===== src/rtl/freq_div_pkg.sv =====
// freq_div_pkg: shared state encoding, limits and half-period helper for the divider
package freq_div_pkg;
  typedef enum logic [1:0] {IDLE = 2'd0, RUN = 2'd1, DRAIN = 2'd2} state_t;
  localparam int MIN_DIV = 2;
  function automatic int unsigned half_of(input int unsigned n);
    return (n + 1) >> 1;
  endfunction
endpackage


===== src/rtl/freq_div_ctrl_if.sv =====
// freq_div_ctrl_if: ratio configuration handshake
interface freq_div_ctrl_if #(parameter int CW = 16);
    logic          cfg_valid;
    logic [CW-1:0] cfg_div;
    logic          cfg_ready;
    logic          cfg_err;
    modport master (output cfg_valid, cfg_div, input cfg_ready, cfg_err);
    modport slave (input cfg_valid, cfg_div, output cfg_ready, cfg_err);
endinterface


===== src/rtl/freq_div_core.sv =====
// freq_div_core: period counter with registered div_clk / div_tick
module freq_div_core
    import freq_div_pkg::*;
#(
    parameter int CW = 16
) (
    input  logic          clk,
    input  logic          rst,
    input  logic          run,
    input  logic          go,
    input  logic [CW-1:0] n,
    input  logic [CW-1:0] n_nxt,
    output logic          wrap,
    output logic          div_clk,
    output logic          div_tick
);
    logic [CW-1:0] count, cnt_nxt;
    always_comb begin
        wrap    = run && count == n - 1'b1;
        cnt_nxt = (!go || !run || wrap) ? '0 : count + 1'b1;
    end
    // outputs are registered from the next count so they line up with it
    always_ff @(posedge clk or negedge rst) begin
        if (!rst) begin
            count    <= '0;
            div_clk  <= 1'b0;
            div_tick <= 1'b0;
        end else begin
            count    <= cnt_nxt;
            div_clk  <= go && cnt_nxt < CW'(half_of(32'(n_nxt)));
            div_tick <= go && cnt_nxt == '0;
        end
    end
endmodule


===== src/rtl/freq_div_ctrl.sv =====
// freq_div_ctrl: run/stop sequencing and boundary-aligned ratio updates for the divider
module freq_div_ctrl
    import freq_div_pkg::*;
#(
    parameter int CW      = 16,
    parameter int DEF_DIV = 5
) (
    input  logic             clk,
    input  logic             rst,
    input  logic             en,
    freq_div_ctrl_if.slave   cfg,
    output logic             div_clk,
    output logic             div_tick,
    output logic             busy
);
    state_t        state, state_nxt;
    logic [CW-1:0] n, n_nxt, pend;
    logic          pend_v, run, go, wrap, acc, bad, direct, apply, ld_pend;
    freq_div_core #(.CW(CW)) u_core (
        .clk(clk), .rst(rst), .run(run), .go(go), .n(n), .n_nxt(n_nxt),
        .wrap(wrap), .div_clk(div_clk), .div_tick(div_tick)
    );
    // an idle, un-enabled divider is always at a period boundary
    always_comb begin
        run       = state != IDLE;
        state_nxt = en ? RUN : (run && !wrap) ? DRAIN : IDLE;
        go        = state_nxt != IDLE;
        acc       = cfg.cfg_valid && !pend_v;
        bad       = cfg.cfg_div < CW'(MIN_DIV);
        direct    = !run && !en;
        apply     = pend_v && (wrap || direct);
        ld_pend   = acc && !bad && !direct;
        n_nxt     = apply ? pend : (acc && !bad && direct) ? cfg.cfg_div : n;
    end
    assign busy          = run;
    assign cfg.cfg_ready = !pend_v;
    always_ff @(posedge clk or negedge rst) begin
        if (!rst) begin
            state       <= IDLE;
            n           <= CW'(DEF_DIV);
            pend        <= '0;
            pend_v      <= 1'b0;
            cfg.cfg_err <= 1'b0;
        end else begin
            state       <= state_nxt;
            n           <= n_nxt;
            pend_v      <= apply ? 1'b0 : ld_pend ? 1'b1 : pend_v;
            if (ld_pend) pend <= cfg.cfg_div;
            cfg.cfg_err <= acc && bad;
        end
    end
endmodule


===== src/flat_wrapper.sv =====
// flat-port wrapper written by rule: the top's interface ports become plain ports
module freq_div_ctrl_flat import freq_div_pkg::*;
#(
    parameter int CW      = 16,
    parameter int DEF_DIV = 5
)
  (clk, rst, en, div_clk, div_tick, busy, cfg_cfg_valid, cfg_cfg_div, cfg_cfg_ready, cfg_cfg_err);
  freq_div_ctrl_if #(.CW(CW)) cfg_i ();
  input  logic clk;
  input  logic rst;
  input  logic en;
  output logic div_clk;
  output logic div_tick;
  output logic busy;
  input wire logic [$bits(cfg_i.cfg_valid)-1:0] cfg_cfg_valid;
  input wire logic [$bits(cfg_i.cfg_div)-1:0] cfg_cfg_div;
  output wire logic [$bits(cfg_i.cfg_ready)-1:0] cfg_cfg_ready;
  output wire logic [$bits(cfg_i.cfg_err)-1:0] cfg_cfg_err;
  assign cfg_i.cfg_valid = cfg_cfg_valid;
  assign cfg_i.cfg_div = cfg_cfg_div;
  assign cfg_cfg_ready = cfg_i.cfg_ready;
  assign cfg_cfg_err = cfg_i.cfg_err;
  freq_div_ctrl #(.CW(CW), .DEF_DIV(DEF_DIV)) u_core (.clk(clk), .rst(rst), .en(en), .cfg(cfg_i), .div_clk(div_clk), .div_tick(div_tick), .busy(busy));
endmodule

===== config.mk =====
export PLATFORM = asap7
export DESIGN_NAME = freq_div_ctrl_flat
export DESIGN_NICKNAME = d
export VERILOG_FILES = /design/src/rtl/freq_div_pkg.sv /design/src/rtl/freq_div_ctrl_if.sv /design/src/rtl/freq_div_core.sv /design/src/rtl/freq_div_ctrl.sv /design/src/flat_wrapper.sv
export SDC_FILE = /design/constraint.sdc
export NUM_CORES = 1
export LEC_CHECK = 0
export BUFFER_PORTS_ARGS = -buffer_cell BUFx2_ASAP7_75t_R
export CAP_MARGIN = 20
export CORE_MARGIN = 0.75
export CORE_UTILIZATION = 55
export CORNER = BC
export CTS_CLUSTER_DIAMETER = 5
export DETAILED_ROUTE_END_ITERATION = 7
export GPL_TIMING_DRIVEN = 0
export PLACE_DENSITY = 0.86
export SLEW_MARGIN = 20
export SYNTH_ARGS = -nofsm -noshare
export SYNTH_HDL_FRONTEND = slang
export SYNTH_SLANG_ARGS = --single-unit

===== constraint.sdc =====
# times in ps, capacitances in fF
create_clock -name clk -period 556 [get_ports clk]
set_input_delay 27.8 -clock clk [delete_from_list [all_inputs] [get_ports clk]]
set_output_delay 27.8 -clock clk [all_outputs]
set_load 1 [all_outputs]

# Yosys cells after proc, flatten, opt, wreduce, memory -nomap -nowiden
# Cells that the tools add are included.
# op_classes
addsub	3
order_cmp	2
eq_ne	1
muxes	7
n_reduce_logical	25
# op_table
op	n
16-bit 2-to-1 mux	3
16-bit by 1-bit adder with 17-bit output, second input constant	1
16-bit by 1-bit adder with 16-bit output, second input constant	1
16-bit equality test	1
16-bit logical NOT	1
16-bit < comparator	1
16-bit by 2-bit < comparator with 1-bit output, second input constant	1
16-bit by 1-bit subtractor with 16-bit output, second input constant	1
1-bit logical AND	11
1-bit logical NOT	7
2-bit nonzero test	3
2-bit 2-to-1 mux	2
1-bit logical OR	3
1-bit 2-to-1 mux	2
# word_totals
regBits	54
in_bits	20
wordCells	46

# Longest topological paths before layout
# Gate-level depths: netlist (run 1).
# depth
depth_word	14
ltp_mapped	18

# By module
# From an unflattened synthesis (run 1), not the netlist that was laid out.
# hier_totals
cells_unflattened	463
area_unflattened_um2	64.735
# by_module_without_submodules
mod	n_inst	cells_each	area_each_um2	seq_area_each_um2
freq_div_core	1	297	37.995	6.823
freq_div_ctrl	1	166	26.740	13.647

# Worst setup path after synthesis (run 1)
# Ideal clock, no wire load.
# synth_timing
path_kind	register to register
start	reg u_core.n[1]
end	reg u_core.u_core.div_clk
setup_ps	14.7
arrival_ps	407.7
setup_slack_ps	133.6
path_stages_with_launch	17
cell_sequence	DFFASRHQNx1 -> AND5x2 -> BUFx6f -> INVx1 -> AO221x1 -> AND5x1 -> AND5x2 -> BUFx6f -> OA21x2 -> OA222x2 -> AND2x4 -> BUFx3 -> AND5x1 -> NOR3x1 -> AOI221x1 -> AO22x1 -> AO31x2
# synth_via
elab_chain_cells	14
elab_cells_between_ends	19
cone_classes	add/sub (2); order compare (1); eq/ne (1); mux (5); reduce/logical (10)
# synth_lines
element	line	source
start: declaration	freq_div_ctrl.sv:17	logic [CW-1:0] n, n_nxt, pend;
start signal: assignment	freq_div_ctrl.sv:40	n <= CW'(DEF_DIV);
start signal: assignment	freq_div_ctrl.sv:46	n <= n_nxt;
parallel branches: the longest is 13 deep, another holds 16-bit by 1-bit adder with 17-bit output	n/a	
1-bit logical AND *	freq_div_core.sv:30	div_clk <= go && cnt_nxt < CW'(half_of(32'(n_nxt)));
end signal: assignment	freq_div_core.sv:30	
end: declaration	freq_div_core.sv:14	output logic div_clk,
# Mark *: on every way between the ends.
# A chain may end at the register's enable or synchronous reset.

# Worst setup path after layout (run 1)
# Same ends and word-level chain as after synthesis.

==> flow_summary_export.csv, run 1 <==
group,metric,value,unit
outcome,status,"complete, no violations",
global_route,grt_pass1_wl,2.15,mm
sta,post-route-period-util,0.827,
die,fp.coreArea,118,sq um
detailed_routing,wl_m3,713,um
sta,finalHoldViolCount,0,
detailed_routing,avgRoutedWirePerCell,1.96,um
global_route,grt_use_total,0.108,
cts,h-tree-depth,2,
detailed_routing,wl_m4,119,um
sta,maxSlewViolCount,0,
detailed_routing,top_layer_used,"M5",
power_and_ir_drop,leakagePower,41.3,nW
sta,fin_crit,460,ps
cts,clock_path_buffers,2,
critical_path,path_class,"reg2reg",
layout,antenna_cells,0,
place,io_buffers,24,
logic_synthesis,synth_area,66.1,sq um
sta,fin_worst_skew,4.21,ps
cts,cts_sinks,54,
cts,worstSkewPairLatency,45,ps
detailed_routing,drt-total-wl,1.33,mm
global_route,grt_max_degree,55,
critical_path,worstPathArrival,492,ps
detailed_routing,drt_pass1_iterations,4,
die,fp-row-count,40,
job,drv_cap,0,
sta,relSlewSlack,0.389,
cts,clk_pin_slew,23,ps
layout,multi_input_area,41.2,sq um
layout,layout.nets,618,
detailed_routing,drt_iter0_drc,137,
critical_path,cp.required,589,ps
sta,setup_viol,0,
layout,syn2layout_area_growth,12.9,%
layout,mostFrequentLayoutCells,"BUFx2 (63), DFFASRHQNx1 (54), TIEHIx1 (54)",
logic_synthesis,synth.area.top_cells,"DFFASRHQNx1 (31%), NAND2x1 (6.2%), OA21x2 (5.1%)",
critical_path,end_kind,"register",
cts,cts_tree,"built",
sta,hold_slack,6.93,ps
die,start_util,0.561,
detailed_routing,vias_per_cell,7.16,
sta,rsz0062_at_grt,"false",
place,dp_hpwl,1.08,mm
global_route,grt_overflow,0,
logic_synthesis,synthArstFlopShare,1.00,
logic_synthesis,netlist.top_cell.by_area,"DFFASRHQNx1",
logic_synthesis,synth_area_per_cell,0.133,sq um
cts,root_buffer,"BUFx4",
logic_synthesis,ys_seq_area_frac,0.310,
detailed_routing,antenna_left,0,
cts,cts_buffers,5,
logic_synthesis,synth.top_cell.area_share,0.310,
global_route,grt_pass1_vias,4588,
critical_path,start_kind,"register",
logic_synthesis,yosys_warnings,1,
sta,fin_setup_tns,0,ps
power_and_ir_drop,p_per_area,11900,mW/mm^2
sta,tightest_slew,196,ps
min_path,hold_path_class,"in2reg",
layout,n_fill_cell,588,
layout,regArea,20.5,sq um
detailed_routing,drc,0,
detailed_routing,m2_length,488,um
layout,final_layout_size_suffix_gt1_frac,0.344,
logic_synthesis,synthFlopType,"DFFASRHQNx1",
power_and_ir_drop,ir_drop,0.00397,V
die,io_pins,25,
die,die_y,12.5,um
cts,cts-resized-gates,0,
logic_synthesis,synth_cell_types,43,
sta,timing.fmax,2.18,GHz
place,gp_congestion,0.604,
critical_path,cp_max_fo,10,
die,dieWidth,12.5,um
logic_synthesis,syn-instance-count,495,
layout,final_common_cell,"BUFx2",
die,dieArea,155,sq um
logic_synthesis,synth-seq-cells,54,
detailed_routing,vias,4865,
[synthesized netlist by cell type, types with 4 or more instances]
cell type / number
OR2x2: 15
AOI21x1: 5
AND4x1: 8
BUFx3: 5
OAI21x1: 18
NOR3x1: 7
AND5x1: 9
OA211x2: 6
NOR2x1: 29
NAND3x1: 7
AOI211x1: 6
OR3x1: 28
AND2x2: 16
NAND2x1: 47
XNOR2x2: 18
OA21x2: 33
BUFx6f: 4
AND5x2: 4
BUFx2: 20
AO21x1: 34
DFFASRHQNx1: 54
INVx1: 42
XOR2x2: 15
OR5x1: 6
OR4x1: 13
AND3x1: 16
[power breakdown]
part,internal (mW),switching [mW],total [mW]
Combinational,0.284,0.262,0.545
Sequential,0.200,0.0695,0.270
Clock,0.0252,0.0493,0.0745
[metal layers]
layer  up-vias  GRT usage
M1        1893          -
M2        2653      0.250
M3         308      0.240
M4          11     0.0168
M5           0     0.0141
M6           0          0
M7           -          0
[worst max-delay path, cell delays in order (launching register included)]
cell and delay [ps]:
DFFASRHQNx1 65, AND5x2 40, BUFx6f 19, INVx1 7, AO221x1 25, AND5x1 35, AND5x2 40, BUFx6f 22
OA21x2 20, OA222x2 27, AND2x4 16, BUFx3 19, AND5x1 34, NOR3x1 14, AOI221x1 16, AO22x1 21
AO31x2 18
[through the flow]
step                 util  cell area (sq um)  total power, mW  setup WS (ps)  instances
finish              0.633               74.6            0.890           96.4        679
global route        0.633               74.6            0.918           87.1        679
CTS                 0.632               74.4            0.885            101        676
detailed placement  0.615               72.5            0.811            106        652
global placement    0.615               72.5            0.799            109        652
floorplan               -               68.4            0.746            134        548
[logic make-up (layout without fill, tap and decap cells)]
| group | after synthesis | in the layout | synth area share |
|---|---|---|---|
| xor gates and xnor gates | 34 | 34 | 0.0827 |
| other | 1 | 54 | 0.000662 |
| and+or+nand+nor | 209 | 209 | 0.320 |
| DFF | 54 | 54 | 0.310 |
| buffers and inverters | 71 | 122 | 0.0653 |
| adders and majority gates | 3 | 3 | 0.00596 |
| AOI/OAI and AO/OA | 123 | 123 | 0.216 |
[layout make-up]
type,instances,share of cell area
buffer,29,0.0332
inverter,42,0.0246
clock buffer,5,0.00684
clock inverter,3,0.00332
sequential,54,0.274
tap,80,0.0313
timing repair buffer,43,0.0420
tie,54,0.0317
multi-input combinational,369,0.553
[flip-flops by register name, indices dropped and copies added, names as in the netlist]
signal	flops
u_core.pend_v	1
u_core.state	2
u_core.u_core.div_tick	1
u_core.cfg.cfg_err	1
u_core.u_core.count	16
u_core.u_core.div_clk	1
u_core.pend	16
u_core.n	16
[path summary, 6_finish.rpt]
| kind | start | slack (ps) | to | cells past startpoint |
|---|---|---|---|---|
| max in group asynchronous | rst | 462 | u_core.n[2]$_DFF_PN1_ | 1 |
| worst min register to register | u_core.pend[4]$_DFFE_PN0P_ | 43 | u_core.n[4]$_DFF_PN0_ | 1 |
| min in group asynchronous | rst | 9 | u_core.pend[12]$_DFFE_PN0P_ | 1 |
| worst max-delay path | u_core.n[1]$_DFF_PN0_ | 96 | u_core.u_core.div_clk$_DFF_PN0_ | 16 |
| worst max register to register | u_core.n[1]$_DFF_PN0_ | 96 | u_core.u_core.div_clk$_DFF_PN0_ | 16 |
| worst min-delay path | en | 7 | u_core.state[1]$_DFF_PN0_ | 3 |
[what timing repair did]
action	CTS	global route
hold buffers	16	3
endpoints found under the hold margin	16	3
setup buffers	0	0
(Power assumes the default switching activity.)
==> inputs of run 2 (changes only) <==
--- a/config.mk
+++ b/config.mk
@@ -5,6 +5,7 @@
 export SDC_FILE = /design/constraint.sdc
 export NUM_CORES = 1
 export LEC_CHECK = 0
+export ABC_AREA = 1
 export BUFFER_PORTS_ARGS = -buffer_cell BUFx2_ASAP7_75t_R
 export CAP_MARGIN = 20
 export CORE_MARGIN = 0.75
==> constraint.sdc (replaced) <==
# times in ps, capacitances in fF
create_clock -name clk -period 445 [get_ports clk]
set_input_delay 22.25 -clock clk [delete_from_list [all_inputs] [get_ports clk]]
set_output_delay 22.25 -clock clk [all_outputs]
set_load 1 [all_outputs]
==> run 2 against run 1 <==
Net effect:
- sequential cell count unchanged
- sequential share of layout area decreased by 4.2 points
- synthesized area grew 11%
- sequential power grew 12%
- utilization is 4.0 points higher
- largest cell class unchanged
==> flow_summary_export.csv, run 2 <==
group,metric,value,unit
layout,antenna_cells,0,
place,gp_congestion,0.585,
die,dieWidth,13.1,um
logic_synthesis,syn-instance-count,600,
logic_synthesis,synth-seq-cells,54,
sta,fin_worst_skew,4.60,ps
place,dp_hpwl,1.09,mm
critical_path,rr_endpoint,"u_core.u_core.div_clk$_DFF_PN0_",
detailed_routing,drt_pass1_iterations,4,
layout,n_fill_cell,559,
power_and_ir_drop,p_per_area,15300,mW/mm^2
job,drv_cap,0,
critical_path,reg2regPathDepth,24,
global_route,grt_pass1_vias,5144,
sta,rsz0062_at_grt,"true",
cts,root_buffer,"BUFx4",
power_and_ir_drop,p_int,0.673,mW
logic_synthesis,yosys_warnings,1,
sta,finalHoldViolCount,0,
die,dieArea,171,sq um
sta,setup_viol,0,
layout,mostFrequentLayoutCells,"NAND2x1 (90), INVx1 (88), NOR2x1 (72)",
power_and_ir_drop,p_sw,0.675,mW
power_and_ir_drop,clock_power_share,0.084,
layout,final_area,88.3,sq um
critical_path,startpoint,"u_core.n[3]$_DFF_PN0_",
logic_synthesis,synthFlopType,"DFFASRHQNx1",
sta,timing.fmax,2.27,GHz
place,dpl-instance-area,80.2,sq um
die,fp-row-count,42,
cts,cts_tree,"built",
critical_path,start_kind,"register",
logic_synthesis,synth_area,73.7,sq um
logic_synthesis,yosys-top-cells-count,"NAND2x1 (99), INVx1 (90), NOR2x1 (75)",
logic_synthesis,synthArstFlopShare,1.00,
cts,cts_buffers,5,
critical_path,rr_startpoint,"u_core.n[3]$_DFF_PN0_",
die,start_util,0.562,
die,fp.coreArea,131,sq um
sta,tightest_slew,208,ps
layout,final_layout_size_suffix_gt1_frac,0.302,
sta,fin_crit,441,ps
critical_path,end_kind,"register",
detailed_routing,drt-total-wl,1.43,mm
cts,worstSkewPairLatency,46,ps
critical_path,endpoint,"u_core.u_core.div_clk$_DFF_PN0_",
critical_path,cp.required,478,ps
place,io_buffers,24,
global_route,grt_overflow,0,
sta,post-route-period-util,0.991,
cts,cts_sinks,54,
detailed_routing,avgRoutedWirePerCell,1.71,um
critical_path,rrSetupSlack,4,ps
layout,largestRegisters,"u_core.n x16, u_core.pend x16, u_core.u_core.count x16",
die,die_y,13.1,um
layout,layout.nets,773,
min_path,hold_path_class,"in2async",
sta,setup_ws,3.84,ps
layout,multi_input_area,47.3,sq um
die,io_pins,25,
logic_synthesis,synth_area_per_cell,0.123,sq um
layout,regArea,20.5,sq um
logic_synthesis,synth_cell_types,34,
power_and_ir_drop,p_seq_frac,0.225,
layout,utilization,0.673,
detailed_routing,drc,0,
outcome,status,"complete, no violations",
layout,final_common_cell,"NAND2x1",
power_and_ir_drop,ir_drop,0.00514,V
global_route,grt_pass1_wl,2.28,mm
logic_synthesis,synth.area.top_cells,"DFFASRHQNx1 (28%), NAND2x1 (12%), NOR2x1 (8.9%)",
logic_synthesis,ys_seq_area_frac,0.278,
power_and_ir_drop,leakagePower,50.5,nW
sta,maxSlewViolCount,0,
layout,syn2layout_area_growth,19.8,%
cts,h-tree-depth,2,
critical_path,worstPathArrival,474,ps
cts,clock_path_buffers,2,
detailed_routing,vias_per_cell,6.29,
global_route,grt_use_total,0.105,
place,place_ws,-40.7,ps
critical_path,cp_max_fo,6,
sta,relSlewSlack,0.349,
detailed_routing,vias,5273,
power_and_ir_drop,pwr-share-comb,0.691,
sta,hold_slack,1.39,ps
detailed_routing,drt_iter0_drc,116,
logic_synthesis,synth_most_common_cell,"NAND2x1",
power_and_ir_drop,p_sw_frac,0.501,
logic_synthesis,synth.top_cell.area_share,0.278,
cts,clk_pin_slew,22,ps
detailed_routing,antenna_left,0,
global_route,grt_max_degree,55,
logic_synthesis,netlist.top_cell.by_area,"DFFASRHQNx1",
critical_path,path_class,"reg2reg",
run 2: cell types whose count changed after synthesis, moves of 11 or more:
cell and change:
OA21x2 -22, XNOR2x2 -15, AOI21x1 +18, NAND2x2 +26, OR2x2 -15, NAND3x1 +18
NOR2x1 +46, OAI21x1 +33, INVx1 +48, OR3x1 -27, OR4x1 -11, NAND2x1 +52
NOR2x2 +13
run 2: worst min-delay path by stage:
stage                                            end  slack (ps)
after floorplan                u_core.n[0]$_DFF_PN1_          -4
after global placement     u_core.state[0]$_DFF_PN0_          29
after detailed placement   u_core.state[0]$_DFF_PN0_          30
after CTS                  u_core.state[1]$_DFF_PN0_         0.6
after global routing       u_core.state[1]$_DFF_PN0_         0.5
final                     u_core.pend[1]$_DFFE_PN0P_           1
run 2: worst max-delay path: stages, from the launching register on:
cell	delay (ps)
DFFASRHQNx1	55
NAND2x1	28
NOR2x2	16
BUFx3	21
NOR2x1	10
NOR2x1	8
OAI21x1	11
NOR2x1	14
NAND2x1	14
NOR2x1	11
AOI21x1	26
BUFx6f	22
OAI21x1	8
NAND2x1	16
NOR2x1	17
NAND2x1	21
NOR2x2	17
NAND2x2	14
INVx4	7
NAND2x2	14
XNOR2x1	21
AOI21x1	15
NAND2x2	15
NOR2x1	13
NOR2x2	7
run 2: cell type report:
type / count / area share
tap: 84 / 0.0278
timing repair buffer: 93 / 0.0882
multi-input combinational: 422 / 0.536
sequential: 54 / 0.232
inverter: 99 / 0.0522
clock buffer: 8 / 0.0112
buffer: 24 / 0.0263
tie: 54 / 0.0268
run 2: repair_timing:
action	4_1_cts	5_1_grt
endpoints found under the setup margin	1	1
endpoints found under the hold margin	19	0
setup buffers	25	24
pin swaps	11	44
hold buffers	20	0
gates resized for setup	4	16
run 2: logic make-up after synthesis:
group	share of synthesized area
compound gates	0.173
buf+inv	0.0930
other cells	0.000594
simple gates	0.418
flops	0.278
xor+xnor	0.0374
run 2: routing by layer:
metal  wire, um  track usage  share of wire
M7            6            0         0.0042
M6            0            0              0
M5           41       0.0295          0.029
M4          104       0.0180          0.073
M3          807        0.243           0.56
M2          470        0.217           0.33
run 2: power groups by stage:
| stage | sequential [mW] | clock, mW | combinational (mW) |
|---|---|---|---|
| finish | 0.303 | 0.113 | 0.932 |
| global route | 0.307 | 0.119 | 0.967 |
| CTS | 0.301 | 0.113 | 0.868 |
| detailed placement | 0.316 | 0 | 0.800 |
| global placement | 0.315 | 0 | 0.785 |
| floorplan | 0.304 | 0 | 0.736 |
run 2: metrics by stage:
stage	setup TNS, ps	power, mW	std cells
after detailed placement	-40.7	1.12	761
after global routing	-15.6	1.39	838
after CTS	0	1.28	814
after floorplan	0	1.04	653
after global placement	-31.2	1.10	761
final	0	1.35	838
